==> src/rtl/sw_pkg.sv <==
// Shared constants and types for the Smith-Waterman symbol feeder.
package sw_pkg;

  localparam int unsigned LEN_REF_DEF   = 64;
  localparam int unsigned LEN_QUERY_DEF = 48;

  localparam logic [1:0] NT_A = 2'd0;
  localparam logic [1:0] NT_C = 2'd1;
  localparam logic [1:0] NT_G = 2'd2;
  localparam logic [1:0] NT_T = 2'd3;

  typedef enum logic [2:0] {
    LOAD_REF,
    LOAD_QRY,
    STREAM,
    GAP,
    WAIT_DONE
  } fsm_state_t;

endpackage

==> src/rtl/sw_feeder_if.sv <==
// Host character input and aligner symbol stream of the feeder.
interface sw_feeder_if;
  logic       in_valid;
  logic [7:0] in_char;
  logic       in_ready;
  logic       sw_valid;
  logic [1:0] sw_data_ref;
  logic [1:0] sw_data_query;
  logic       sw_finish;

  modport master (
    output in_valid, in_char, sw_finish,
    input  in_ready, sw_valid, sw_data_ref, sw_data_query
  );

  modport slave (
    input  in_valid, in_char, sw_finish,
    output in_ready, sw_valid, sw_data_ref, sw_data_query
  );
endinterface

==> src/rtl/sw_feeder_nt_encoder.sv <==
// ASCII nucleotide to 2-bit code; anything outside A/C/G/T (either case) is flagged.
module nt_encoder
  import sw_pkg::*;
(
  input  logic [7:0] ch,
  output logic [1:0] code,
  output logic       illegal
);

  always_comb begin
    code    = NT_A;
    illegal = 1'b0;
    case (ch)
      8'h41, 8'h61: code = NT_A;
      8'h43, 8'h63: code = NT_C;
      8'h47, 8'h67: code = NT_G;
      8'h54, 8'h74: code = NT_T;
      default:      illegal = 1'b1;
    endcase
  end

endmodule

==> src/rtl/sw_feeder.sv <==
// Buffers one reference/query pair from the host, then streams it to the aligner
// and waits for the aligner's finish pulse before accepting the next pair.
module sw_feeder
  import sw_pkg::*;
#(
  parameter int unsigned LEN_REF   = LEN_REF_DEF,
  parameter int unsigned LEN_QUERY = LEN_QUERY_DEF
) (
  input  logic         clk,
  input  logic         reset,
  sw_feeder_if.slave   bus,
  output logic         busy,
  output logic         err,
  output logic [7:0]   pair_cnt
);

  localparam int unsigned IW = (LEN_REF > 1) ? $clog2(LEN_REF) : 1;

  fsm_state_t    state;
  logic [IW-1:0] idx;
  logic [1:0]    ref_mem [LEN_REF];
  logic [1:0]    qry_mem [LEN_QUERY];

  logic [1:0]    code_c;
  logic          illegal_c;
  logic          xfer_c;
  logic          last_ref_c;
  logic          last_qry_c;
  logic [IW-1:0] idx_nxt_c;
  logic [1:0]    ref_rd_c;
  logic [1:0]    qry_rd_c;
  logic [1:0]    qry_first_c;

  nt_encoder u_enc (
    .ch      (bus.in_char),
    .code    (code_c),
    .illegal (illegal_c)
  );

  assign xfer_c     = bus.in_valid & bus.in_ready;
  assign last_ref_c = (idx == IW'(LEN_REF - 1));
  assign last_qry_c = (idx == IW'(LEN_QUERY - 1));
  assign idx_nxt_c  = idx + IW'(1);

  // Look-ahead reads: the registered outputs present symbol idx+1 in the next cycle.
  assign ref_rd_c    = ref_mem[idx_nxt_c];
  assign qry_rd_c    = (32'(idx_nxt_c) < LEN_QUERY) ? qry_mem[idx_nxt_c] : NT_A;
  assign qry_first_c = (LEN_QUERY == 1) ? code_c : qry_mem[0];

  // Symbol buffers carry no reset; a pair is always fully reloaded before streaming.
  always_ff @(posedge clk) begin
    if (xfer_c && state == LOAD_REF) ref_mem[idx] <= code_c;
    if (xfer_c && state == LOAD_QRY) qry_mem[idx] <= code_c;
  end

  always_ff @(posedge clk or negedge reset) begin
    if (!reset) begin
      state             <= LOAD_REF;
      idx               <= '0;
      bus.in_ready      <= 1'b0;
      bus.sw_valid      <= 1'b0;
      bus.sw_data_ref   <= NT_A;
      bus.sw_data_query <= NT_A;
      busy              <= 1'b0;
      err               <= 1'b0;
      pair_cnt          <= '0;
    end else begin
      case (state)
        LOAD_REF: begin
          bus.in_ready <= 1'b1;
          if (xfer_c) begin
            busy <= 1'b1;
            // The first character of a pair restarts the sticky error.
            err  <= (idx == '0) ? illegal_c : (err | illegal_c);
            if (last_ref_c) begin
              state <= LOAD_QRY;
              idx   <= '0;
            end else begin
              idx <= idx_nxt_c;
            end
          end
        end
        LOAD_QRY: begin
          if (xfer_c) begin
            err <= err | illegal_c;
            if (last_qry_c) begin
              state             <= STREAM;
              idx               <= '0;
              bus.in_ready      <= 1'b0;
              bus.sw_valid      <= 1'b1;
              bus.sw_data_ref   <= ref_mem[0];
              bus.sw_data_query <= qry_first_c;
            end else begin
              idx <= idx_nxt_c;
            end
          end
        end
        STREAM: begin
          if (last_ref_c) begin
            state             <= GAP;
            idx               <= '0;
            bus.sw_valid      <= 1'b0;
            bus.sw_data_ref   <= NT_A;
            bus.sw_data_query <= NT_A;
          end else begin
            idx               <= idx_nxt_c;
            bus.sw_data_ref   <= ref_rd_c;
            bus.sw_data_query <= qry_rd_c;
          end
        end
        GAP: state <= WAIT_DONE;
        WAIT_DONE: begin
          if (bus.sw_finish) begin
            state        <= LOAD_REF;
            bus.in_ready <= 1'b1;
            busy         <= 1'b0;
            pair_cnt     <= pair_cnt + 8'd1;
          end
        end
        default: state <= LOAD_REF;
      endcase
    end
  end

endmodule

==> src/flat_wrapper.sv <==
// flat-port wrapper written by rule: the top's interface ports become plain ports
module sw_feeder_flat import sw_pkg::*;
#(
  parameter int unsigned LEN_REF   = LEN_REF_DEF,
  parameter int unsigned LEN_QUERY = LEN_QUERY_DEF
)
  (clk, reset, busy, err, pair_cnt, bus_in_valid, bus_in_char, bus_sw_finish, bus_in_ready, bus_sw_valid, bus_sw_data_ref, bus_sw_data_query);
  sw_feeder_if bus_i ();
  input  logic clk;
  input  logic reset;
  output logic busy;
  output logic err;
  output logic [7:0] pair_cnt;
  input wire logic [$bits(bus_i.in_valid)-1:0] bus_in_valid;
  input wire logic [$bits(bus_i.in_char)-1:0] bus_in_char;
  input wire logic [$bits(bus_i.sw_finish)-1:0] bus_sw_finish;
  output wire logic [$bits(bus_i.in_ready)-1:0] bus_in_ready;
  output wire logic [$bits(bus_i.sw_valid)-1:0] bus_sw_valid;
  output wire logic [$bits(bus_i.sw_data_ref)-1:0] bus_sw_data_ref;
  output wire logic [$bits(bus_i.sw_data_query)-1:0] bus_sw_data_query;
  assign bus_i.in_valid = bus_in_valid;
  assign bus_i.in_char = bus_in_char;
  assign bus_i.sw_finish = bus_sw_finish;
  assign bus_in_ready = bus_i.in_ready;
  assign bus_sw_valid = bus_i.sw_valid;
  assign bus_sw_data_ref = bus_i.sw_data_ref;
  assign bus_sw_data_query = bus_i.sw_data_query;
  sw_feeder #(.LEN_REF(LEN_REF), .LEN_QUERY(LEN_QUERY)) u_core (.clk(clk), .reset(reset), .bus(bus_i), .busy(busy), .err(err), .pair_cnt(pair_cnt));
endmodule
==> config.mk <==
export PLATFORM = ihp-sg13g2
export DESIGN_NAME = sw_feeder_flat
export DESIGN_NICKNAME = d
export VERILOG_FILES = /design/src/rtl/sw_pkg.sv /design/src/rtl/sw_feeder_if.sv /design/src/rtl/sw_feeder_nt_encoder.sv /design/src/rtl/sw_feeder.sv /design/src/flat_wrapper.sv
export SDC_FILE = /design/constraint.sdc
export NUM_CORES = 1
export LEC_CHECK = 0
export BUFFER_PORTS_ARGS = -buffer_cell sg13g2_buf_2
export CAP_MARGIN = 25
export CORE_UTILIZATION = 55
export CTS_CLUSTER_DIAMETER = 60
export DETAILED_ROUTE_END_ITERATION = 8
export MAX_ROUTING_LAYER = Metal4
export PLACE_DENSITY = 0.72
export SYNTH_ARGS = -nofsm -noshare
export SYNTH_HDL_FRONTEND = slang
export SYNTH_SLANG_ARGS = --single-unit
==> constraint.sdc <==
create_clock -name clk -period 2.6 [get_ports clk]
set_input_delay 0.39 -clock clk [delete_from_list [all_inputs] [get_ports clk]]
set_output_delay 0.39 -clock clk [all_outputs]
set_load 0.1 [all_outputs]
==> run metrics, run 1 <==
Layout Skew 0.00417 ns; Total Wirelength 40,500 µm; crit path buf inv count 3; first-pass GRT wire length 62,100 µm; routed vias 7,949; final net count 1,305; routed len/inst 30.9 µm; Hold Crit Depth 2; Yosys reg bits 249; initial antenna violation count 0; minimum clock period 2.12 ns; Clock Power Share 0.316; share of layout cells above drive strength 1 0.0863; die extent in y 239 µm; most frequent CP cell buf_1; Max Cap Viol 0; Pins Over Slew Limit 0; CP Launch Type flip-flop; TAP cells 0; max-fanout violation count 0; gr ovfl total 0; Yosys cell types 39; Clock H-tree levels 3; ANT nets after route 0; sequential area share after synthesis 0.535; post-CTS setup buffers 0; IO Port Bufs 26; starting density of the core 0.560; R2R cell count 9; n_diodes 0; Hold Path Class in2reg; final cell count without fillers 1,309; Final Cycle Share 0.817; Power Dens Cells 448 mW/mm²; drt initial violations 445; power share of the combinational group 0.227; path length in cells of the critical path 9; CTS Buf Count 43; CP endpoint kind flip-flop; Synth Instances 987; CTS resizes 0; core box area 0.0407 mm²; routability cong. 0.599; top cell family by delay on the critical path buffers and inverters; I/O pin count 28; total track usage 0.130; Die ar. 0.0569 mm²; CTS max path bufs 3; vias per cell 6.07; Final Hold Viols 0; ys flop type dfrbpq_1; mean post-synth cell area 23.1 µm²; slew margin rel. 0.803; Clock Latency Late Sink 0.30 ns; Placed Cells incl. Taps 1,248; CP Max Fanout 7; Setup CP Type reg2reg; RSZ-0062 raised after global routing false; max incr delay on CP 0.39 ns; Hold Buf Count CTS 0; clock sinks 249; status complete, no violations; Initial DRT Pass Iterations 4; clk root buf buf_8; total negative slack 0 ns; Max Fclk 471 MHz; actual slew at the worst max-slew pin 0.495 ns; CP arrival 2.31 ns; DP HPWL 30,400 µm; sw power 2.64 mW; vias in the first global route 8,656; CTS tree done; Internal 9.21 mW; area grow syn2layout 16.1%; CP max stage cell xnor2_1; sequential share of power 0.457; Area after DPL 0.0243 mm²; drt drc 0; pin count of the biggest net entering global routing 9; design area 0.0265 mm²; final setup fails 0; YS warnings 1; worst-path cell chain buf_2 > nand2_2 > xnor2_1 > buf_1 > buf_1 > mux4_1 > nor2_1 > nor4_1 > or3_1; CP required 2.79 ns; Sw Ratio 0.223; maximum VDD drop 0.0140 V; Core Rows 53; synthesized cell area 0.0228 mm²; CTS clk-pin slew, worst paths 0.03 ns; Pleak 1060 nW; DIE WIDTH 239 µm
-- path summary, 6_finish.rpt --
| path | startpoint | to | slack, ns |
|---|---|---|---|
| worst max-delay path | u_core.idx[1]$_DFFE_PN0P_ | u_core.bus.sw_data_query[0]$_DFFE_PN0P_ | 0.48 |
| worst min-delay path | bus_sw_finish | u_core.state[2]$_DFFE_PN0P_ | 0.24 |
| worst max register to register | u_core.idx[1]$_DFFE_PN0P_ | u_core.bus.sw_data_query[0]$_DFFE_PN0P_ | 0.48 |
| worst min register to register | u_core.pair_cnt[7]$_DFFE_PN0P_ | u_core.pair_cnt[7]$_DFFE_PN0P_ | 0.28 |
| max in group asynchronous | reset | u_core.idx[3]$_DFFE_PN0P_ | 1.65 |
| min in group asynchronous | reset | u_core.pair_cnt[3]$_DFFE_PN0P_ | 0.33 |
-- per-layer routing --
layer,track usage,vias up,wire length [µm]
Metal1,-,4146,-
Metal2,0.223,3669,20400
Metal3,0.159,134,19200
Metal4,0.00161,0,965
Metal5,-,-,0
-- worst register-to-register path, stage by stage (launching register included) --
cell and delay, ns:
dfrbpq_1 0.32, buf_2 0.21, nand2_2 0.14, xnor2_1 0.39, buf_1 0.29, buf_1 0.20
mux4_1 0.18, nor2_1 0.06, nor4_1 0.06, or3_1 0.16
-- power by group through the flow --
stage                     logic (mW)  clock network [mW]  registers, mW
after floorplan                 2.28                   0           5.44
after global placement          2.65                   0           5.46
after detailed placement        2.66                   0           5.46
after CTS                       2.66                3.76           5.42
after global routing            2.83                3.91           5.43
final                           2.69                3.74           5.42
-- layout make-up --
class | count | area, µm²
clock buffers | 50 | 2050
clock inverters | 11 | 76.2
fillers | 1862 | 14200
inverters | 12 | 74.4
multi-input cells | 643 | 9510
flip-flops and latches | 249 | 12200
tie cells | 224 | 1630
repair buffers | 120 | 936
-- cell families after synthesis --
group	count (synthesis)	share of synthesized area
AO/OA/AOI/OAI	67	0.0294
XOR/XNOR	18	0.0115
buffers and inverters	94	0.0475
flip-flops	249	0.535
multiplexers	289	0.277
other	1	0.000318
AND/OR/NAND/NOR	269	0.0987
-- per-stage QoR --
step / total power, mW / util / setup WS [ns] / hold slack, ns
after CTS: 11.8 / 0.651 / 0.547 / 0.218
after global routing: 12.2 / 0.651 / 0.404 / 0.233
after floorplan: 7.72 / - / 1.05 / 0.297
final: 11.9 / 0.651 / 0.477 / 0.239
after detailed placement: 8.11 / 0.598 / 0.547 / 0.276
after global placement: 8.11 / 0.598 / 0.556 / 0.270
-- state kept, by name, indices dropped and copies added, names as in the netlist, 2 cells and up --
| register | count |
|---|---|
| u_core.state | 3 |
| u_core.bus.sw_data_query | 2 |
| u_core.idx | 6 |
| u_core.ref_mem | 128 |
| u_core.pair_cnt | 8 |
| u_core.qry_mem | 96 |
| u_core.bus.sw_data_ref | 2 |
-- cell usage after synthesis (3+ instances only) --
cell,instances,area share
buf_4,14,0.0089
or3_1,3,0.0017
nand2_2,3,0.0014
buf_8,7,0.0072
o21ai_1,28,0.011
nand3_1,9,0.0036
nor2_2,9,0.0043
a22oi_1,7,0.0033
nor3_1,15,0.0060
buf_1,32,0.010
mux2_1,233,0.19
a221oi_1,6,0.0038
a21o_1,3,0.0017
nand2b_1,17,0.0068
nor2_1,67,0.021
nor2b_1,14,0.0056
buf_2,25,0.0099
mux4_1,54,0.090
nor4_1,4,0.0019
dfrbpq_1,249,0.54
or2_1,8,0.0032
buf_16,4,0.0080
nand2_1,92,0.029
inv_1,9,0.0021
xnor2_1,14,0.0089
a21oi_1,22,0.0088
and2_1,14,0.0056
nand3b_1,3,0.0017
nand4_1,4,0.0019
xor2_1,4,0.0025
and3_1,3,0.0017
-- layout by cell type (no fill, tap or decap), types with 2 or more instances in the layout --
cell | synthesis | final
buf_2 | 25 | 36
xor2_1 | 4 | 4
a21oi_1 | 22 | 22
nor2_2 | 9 | 9
nand4_1 | 4 | 4
buf_8 | 7 | 10
a22oi_1 | 7 | 7
inv_2 | 2 | 8
inv_1 | 9 | 13
nor2_1 | 67 | 67
o21ai_1 | 28 | 28
or2_1 | 8 | 8
buf_1 | 32 | 84
nand2_1 | 92 | 92
buf_16 | 4 | 40
xnor2_1 | 14 | 14
or3_1 | 3 | 3
a221oi_1 | 6 | 6
tiehi | 1 | 224
mux4_1 | 54 | 54
dfrbpq_1 | 249 | 249
inv_4 | 1 | 2
nor4_1 | 4 | 4
nand3_1 | 9 | 9
and2_1 | 14 | 14
nand2_2 | 3 | 3
a21o_1 | 3 | 3
mux2_2 | 2 | 2
nor3_1 | 15 | 15
or4_1 | 2 | 2
nand3b_1 | 3 | 3
and3_1 | 3 | 3
nand2b_1 | 17 | 17
nor2b_1 | 14 | 14
mux2_1 | 233 | 233
No activity file was read; power rests on OpenSTA's default activity.
==> run 2, diff against run 1 <==
--- a/config.mk
+++ b/config.mk
@@ -5,13 +5,14 @@
 export SDC_FILE = /design/constraint.sdc
 export NUM_CORES = 1
 export LEC_CHECK = 0
+export ABC_AREA = 1
 export BUFFER_PORTS_ARGS = -buffer_cell sg13g2_buf_2
 export CAP_MARGIN = 25
 export CORE_UTILIZATION = 55
 export CTS_CLUSTER_DIAMETER = 60
 export DETAILED_ROUTE_END_ITERATION = 8
 export MAX_ROUTING_LAYER = Metal4
-export PLACE_DENSITY = 0.72
+export PLACE_DENSITY = 0.76
 export SYNTH_ARGS = -nofsm -noshare
 export SYNTH_HDL_FRONTEND = slang
 export SYNTH_SLANG_ARGS = --single-unit
==> constraint.sdc (replaced) <==
create_clock -name clk -period 1.8 [get_ports clk]
set_input_delay 0.27 -clock clk [delete_from_list [all_inputs] [get_ports clk]]
set_output_delay 0.27 -clock clk [all_outputs]
set_load 0.1 [all_outputs]
==> run 2 against run 1 <==
Critical path depth up 3. Largest power group unchanged. Sequential power up 53%. Largest cell class unchanged. Combinational power up 61%.
==> run metrics, run 2 <==
status complete, no violations; TAP cells 0 (unchanged); routability cong. 0.569 (-5.0%); minimum clock period 1.64 ns (-0.480 ns); setup slack, reg-to-reg 0.16 ns (-0.32 ns); RSZ-0062 raised after global routing false; DIE WIDTH 234 µm (-1.9%); core box area 0.0391 mm² (-4.0%); first-pass GRT wire length 72,100 µm (+16%); total negative slack 0 ns (unchanged); final net count 1,747 (+34%); CTS Buf Count 42 (-2.3%); Clock Latency Late Sink 0.31 ns (about the same); Hold Path Class in2async; GR Util Metal4 0.000397 (-0.00121); DP HPWL 34,400 µm (+13%); CP Launch Type flip-flop; max-fanout violation count 0 (unchanged); Max Fclk 608 MHz (+29%); Synth area leaders dfrbpq_1, nand2_1, o21ai_1, nand3_1, a22oi_1; total track usage 0.155 (+0.0243); WHS 0.150 ns (-0.0897 ns); CTS tree done; CTS max path bufs 3 (unchanged); Final Cycle Share 0.913 (+0.0966); clock sinks 249 (unchanged); gr ovfl total 0 (unchanged); top cell family by delay on the critical path simple AND/OR/NAND/NOR gates; RR Startpoint u_core.idx[0]$_DFFE_PN0P_; drt initial violations 798 (+79%); max FFs per register 128 (unchanged); count leader, synth nand2_1; top flop regs u_core.ref_mem (128), u_core.qry_mem (96), u_core.pair_cnt (8); most common cell after layout, fill and taps aside nand2_1; crit path buf inv count 3 (unchanged); CP max stage cell dfrbpq_2; busiest layer in global routing Metal2; vias per cell 6.12 (+0.86%); starting density of the core 0.558 (-0.00203); GR Util Metal3 0.174 (+0.0157); synthesized cell area 0.0218 mm² (-4.3%); mean post-synth cell area 16.0 µm² (-31%); CTS clk-pin slew, worst paths 0.03 ns (about the same); post-synth top area cell dfrbpq_1; maximum VDD drop 0.0144 V (+2.9%); routed vias 10,700 (+35%); n_diodes 0 (unchanged); clk root buf buf_8; drt drc 0 (unchanged); final worst slack 0.156 ns (-0.320 ns); CP required 1.98 ns (-0.81 ns); Final Hold Viols 0 (unchanged); I/O pin count 28 (unchanged); top cells by count, synth nand2_1, dfrbpq_1, o21ai_1; CP endpoint kind flip-flop; Pleak 944 nW (-11%); reg2reg end u_core.bus.sw_data_ref[0]$_DFFE_PN0P_; Total Wirelength 46,600 µm (+15%); worst slack at placement 0.0238 ns (-0.523 ns); CP arrival 1.83 ns (-0.48 ns); R2R cell count 12 (+3); pin count of the biggest net entering global routing 9 (unchanged); Power Dens Cells 684 mW/mm² (+53%); most frequent CP cell nand2_2; Yosys reg bits 249 (unchanged); Die ar. 0.0548 mm² (-3.7%); Pins Over Slew Limit 0 (unchanged); vias in the first global route 10,500 (+21%); slew margin rel. 0.858 (+0.0559); max incr delay on CP 0.25 ns (-0.14 ns); Clock H-tree levels 3 (unchanged); initial antenna violation count 0 (unchanged); sequential area share after synthesis 0.559 (+0.0242); final setup fails 0 (unchanged); Initial DRT Pass Iterations 5 (+1); share of the synthesized area in the top cell type 0.559 (+0.0242); Setup CP Type reg2reg; Max Cap Viol 0 (unchanged); Global Route Metal2 Usage 0.284 (+0.0613); YS warnings 1 (unchanged); ys flop type dfrbpq_1; Core Rows 52 (-1.9%); worst-path cell chain nand2_1 > buf_1 > nor2_2 > buf_1 > nand2_2 > a221oi_1 > nand2b_2 > nand2_2 > nand2_2 > inv_2 > nor2_1 > a21oi_1; routed len/inst 26.7 µm (-14%); commonest cells after routing, fill and taps aside nand2_1, dfrbpq_1, tiehi; actual slew at the worst max-slew pin 0.355 ns (-0.140 ns); Layout Skew 0.00521 ns (+0.00104 ns); share of layout cells above drive strength 1 0.0934 (+0.00703); die extent in y 234 µm (-1.9%); Reg with most FFs u_core.ref_mem; ANT nets after route 0 (unchanged); CP Max Fanout 8 (+1); area grow syn2layout 21.3%; IO Port Bufs 26 (unchanged); final core utilization 0.677 (+0.0265); Yosys cell types 32 (-18%); Synth Instances 1,363 (+38%)
[run 2: cell count changes after synthesis, sizes merged, moves of 34 or more]
cell / before / now
a22oi: 7 / 71
mux2: 235 / 4
nand3: 9 / 164
nand2: 95 / 329
mux4: 54 / 0
inv: 12 / 46
o21ai: 28 / 203
[run 2: metrics by stage]
stage / power (mW) / std cells / cell area (µm²)
floorplan: 10.8 / 1586 / 23400
global placement: 12.5 / 1690 / 24300
detailed placement: 12.6 / 1691 / 24300
CTS: 18.0 / 1746 / 26400
global route: 18.7 / 1746 / 26500
finish: 18.1 / 1746 / 26500
[run 2: how the worst max path moves through the flow]
stage	to	cells past startpoint	from	slack [ns]
after detailed placement	u_core.bus.sw_data_ref[0]$_DFFE_PN0P_	15	u_core.idx[1]$_DFFE_PN0P_	0.02
after global routing	u_core.bus.sw_data_query[0]$_DFFE_PN0P_	12	u_core.idx[0]$_DFFE_PN0P_	0.03
after global placement	u_core.bus.sw_data_query[0]$_DFFE_PN0P_	11	u_core.idx[1]$_DFFE_PN0P_	0.18
final	u_core.bus.sw_data_ref[0]$_DFFE_PN0P_	12	u_core.idx[0]$_DFFE_PN0P_	0.16
after floorplan	u_core.ref_mem[10][0]$_DFFE_PP_	8	u_core.bus.in_ready$_DFFE_PN0P_	0.38
after CTS	u_core.bus.sw_data_ref[0]$_DFFE_PN0P_	15	u_core.idx[1]$_DFFE_PN0P_	0.01
[run 2: worst reg2reg max path, delay by kind of cell (launching register included)]
family                 cells  stage delay [ns]
buffers and inverters      3             0.35
AOI/OAI and AO/OA          2             0.27
DFF                        1             0.25
and+or+nand+nor            7             0.64
[run 2: cell families after synthesis]
| logic type | synth area share |
|---|---|
| simple gates | 0.236 |
| other cells | 0.000333 |
| compound gates | 0.145 |
| buf+inv | 0.0497 |
| flops | 0.559 |
| mux | 0.00333 |
| xor+xnor | 0.00666 |
[run 2: timing repair]
action / in CTS / in global routing
endpoints found under the setup margin: 0 / 4
hold buffers: 0 / 0
gates resized for setup: 0 / 5
setup buffers: 0 / 0
[run 2: power breakdown]
group          total [mW]  internal, mW  switching [mW]
clock                5.46          3.71            1.75
sequential           8.28          8.05           0.226
combinational        4.34          1.31            3.03
[run 2: layout make-up]
class,instances,area (µm²)
clock inverter,3,21.8
clock buffer,52,2100
inverter,46,283
timing repair buffer,189,1700
tie,224,1630
sequential,249,12200
fill,1862,12600
multi-input combinational,983,8520
[run 2: metal layers]
metal | routed length [µm] | vias to the layer above
Metal1 | - | 5399
Metal3 | 20200 | 377
Metal4 | 2430 | 0
Metal2 | 23900 | 4918
Metal5 | 0 | -
==> run 3, diff against run 2 <==
--- a/config.mk
+++ b/config.mk
@@ -8,11 +8,11 @@
 export ABC_AREA = 1
 export BUFFER_PORTS_ARGS = -buffer_cell sg13g2_buf_2
 export CAP_MARGIN = 25
-export CORE_UTILIZATION = 55
+export CORE_UTILIZATION = 30
 export CTS_CLUSTER_DIAMETER = 60
 export DETAILED_ROUTE_END_ITERATION = 8
 export MAX_ROUTING_LAYER = Metal4
-export PLACE_DENSITY = 0.76
+export PLACE_DENSITY = 0.45
 export SYNTH_ARGS = -nofsm -noshare
 export SYNTH_HDL_FRONTEND = slang
 export SYNTH_SLANG_ARGS = --single-unit
==> run 3 against run 2 <==
Routed wire length is 11% higher. Clock-buffer cell count increased by 4. Critical endpoint is now u_core.bus.sw_data_query[1]$_DFFE_PN0P_. Sequential power about the same. Largest cell class unchanged.
==> run metrics, run 3 (same netlist as run 2, synthesis figures left out) <==
Clock Latency Late Sink 0.32 ns (about the same); Layout Skew 0.00786 ns (+0.00266 ns); total track usage 0.101 (-0.0533); Max Cap Viol 0 (unchanged); I/O pin count 28 (unchanged); starting density of the core 0.306 (-0.252); Pins Over Slew Limit 0 (unchanged); area grow syn2layout 23.3%; Total Wirelength 51,900 µm (+11%); CTS max path bufs 3 (unchanged); actual slew at the worst max-slew pin 0.428 ns (+0.0731 ns); busiest layer in global routing Metal2; Tot Pwr 18.8 mW (+3.9%); final setup fails 0 (unchanged); CTS Buf Count 49 (+17%); most common cell after layout, fill and taps aside nand2_1; CP required 1.99 ns (about the same); initial antenna violation count 0 (unchanged); core box area 0.0713 mm² (+82%); die extent in y 305 µm (+30%); Power Dens Cells 699 mW/mm² (+2.2%); Max Fclk 617 MHz (+1.4%); Final Hold Viols 0 (unchanged); drt drc 0 (unchanged); RSZ-0062 raised after global routing false; worst slack at placement 0.0594 ns (+0.0356 ns); ANT nets after route 0 (unchanged); routability cong. 0.536 (-5.8%); Final Cycle Share 0.901 (-0.0127); CP Launch Type flip-flop; final net count 1,769 (+1.3%); top flop regs u_core.ref_mem (128), u_core.qry_mem (96), u_core.pair_cnt (8); Hold Path Class in2async; setup slack, reg-to-reg 0.18 ns (+0.02 ns); routed vias 10,300 (-3.3%); share of layout cells above drive strength 1 0.108 (+0.0144); final worst slack 0.179 ns (+0.0229 ns); Hold Buf Count CTS 0 (unchanged); max FFs per register 128 (unchanged); GR Util Metal4 0 (-0.000397); minimum clock period 1.62 ns (-0.0229 ns); TAP cells 0 (unchanged); DP HPWL 39,000 µm (+13%); total negative slack 0 ns (unchanged); maximum VDD drop 0.0607 V (+320%); pin count of the biggest net entering global routing 9 (unchanged); vias in the first global route 10,900 (+3.9%); routed len/inst 29.1 µm (+9.3%); gr ovfl total 0 (unchanged); drt initial violations 458 (-43%); first-pass GRT wire length 78,200 µm (+8.5%); CP arrival 1.81 ns (-0.02 ns); slew margin rel. 0.829 (-0.0291); CTS clk-pin slew, worst paths 0.03 ns (about the same); status complete, no violations; clk root buf buf_8; Initial DRT Pass Iterations 5 (unchanged); Global Route Metal2 Usage 0.169 (-0.114); Pleak 2890 nW (+210%); Core Rows 70 (+35%); IO Port Bufs 26 (unchanged); clock sinks 249 (unchanged); DIE WIDTH 305 µm (+30%); GR Util Metal3 0.127 (-0.0468); commonest cells after routing, fill and taps aside nand2_1, dfrbpq_1, tiehi; Die ar. 0.0928 mm² (+69%); Clock H-tree levels 3 (unchanged); Setup CP Type reg2reg; CP endpoint kind flip-flop; n_diodes 0 (unchanged); max-fanout violation count 0 (unchanged); vias per cell 5.81 (-5.2%); Reg with most FFs u_core.ref_mem; final core utilization 0.377 (-0.300); CTS tree done; CP Max Fanout 8 (unchanged)
==> run 3: changes by cell type in the layout (fill, tap and decap cells not counted), moves of 2 or more <==
cell    previous run  this run
inv_1             38        41
inv_4              5        10
buf_16            40        42
buf_8             22        26
buf_1            115       120
inv_2              6        14
buf_2             55        60
buf_4              9        12
==> run 3: final timing paths <==
path | depth (start not counted) | to | from
worst max-delay path | 10 | u_core.bus.sw_data_query[1]$_DFFE_PN0P_ | u_core.idx[2]$_DFFE_PN0P_
worst min-delay path | 1 | u_core.pair_cnt[0]$_DFFE_PN0P_ | reset
worst max register to register | 10 | u_core.bus.sw_data_query[1]$_DFFE_PN0P_ | u_core.idx[2]$_DFFE_PN0P_
worst min register to register | 1 | u_core.pair_cnt[7]$_DFFE_PN0P_ | u_core.pair_cnt[7]$_DFFE_PN0P_
max in group asynchronous | 2 | u_core.busy$_DFFE_PN0P_ | reset
min in group clk | 3 | u_core.state[2]$_DFFE_PN0P_ | bus_sw_finish
==> run 3: final cells by class <==
| type | instances | area [µm²] |
|---|---|---|
| fill | 4571 | 44400 |
| clock buffer | 56 | 2240 |
| sequential | 249 | 12200 |
| inverter | 46 | 283 |
| clock inverter | 19 | 151 |
| tie | 224 | 1630 |
| timing repair buffer | 204 | 1870 |
| multi-input combinational | 983 | 8530 |
==> run 3: worst max-delay path, cell delays in order, from the launching register on <==
cell      delay, ns
dfrbpq_1       0.27
nand3_1        0.19
nand2_1        0.10
buf_2          0.10
buf_8          0.09
buf_1          0.09
nand3_1        0.11
nand3_1        0.08
nand3_1        0.25
a21oi_1        0.12
o21ai_1        0.08
==> run 3: timing repair <==
action	in CTS	in global routing
endpoints found under the setup margin	0	12
setup buffers	0	7
resized for setup	0	8
==> run 3: where the power goes <==
part,switching [mW],internal [mW]
clock,1.94,4.01
sequential,0.226,8.05
combinational,3.19,1.37
==> run 3: per-stage QoR <==
stage / hold WS (ns) / instance area (µm²) / instances
2_1_floorplan: 0.266 / 23400 / 1586
3_3_place_gp: 0.273 / 24400 / 1699
3_5_place_dp: 0.274 / 24400 / 1699
4_1_cts: 0.110 / 26800 / 1774
5_1_grt: 0.110 / 26900 / 1781
6_report: 0.154 / 26900 / 1781
==> run 3: routing by layer <==
metal	routed length [µm]	vias up
Metal2	26500	4752
Metal1	-	5473
Metal3	24600	121
Metal5	0	-
Metal4	861	0
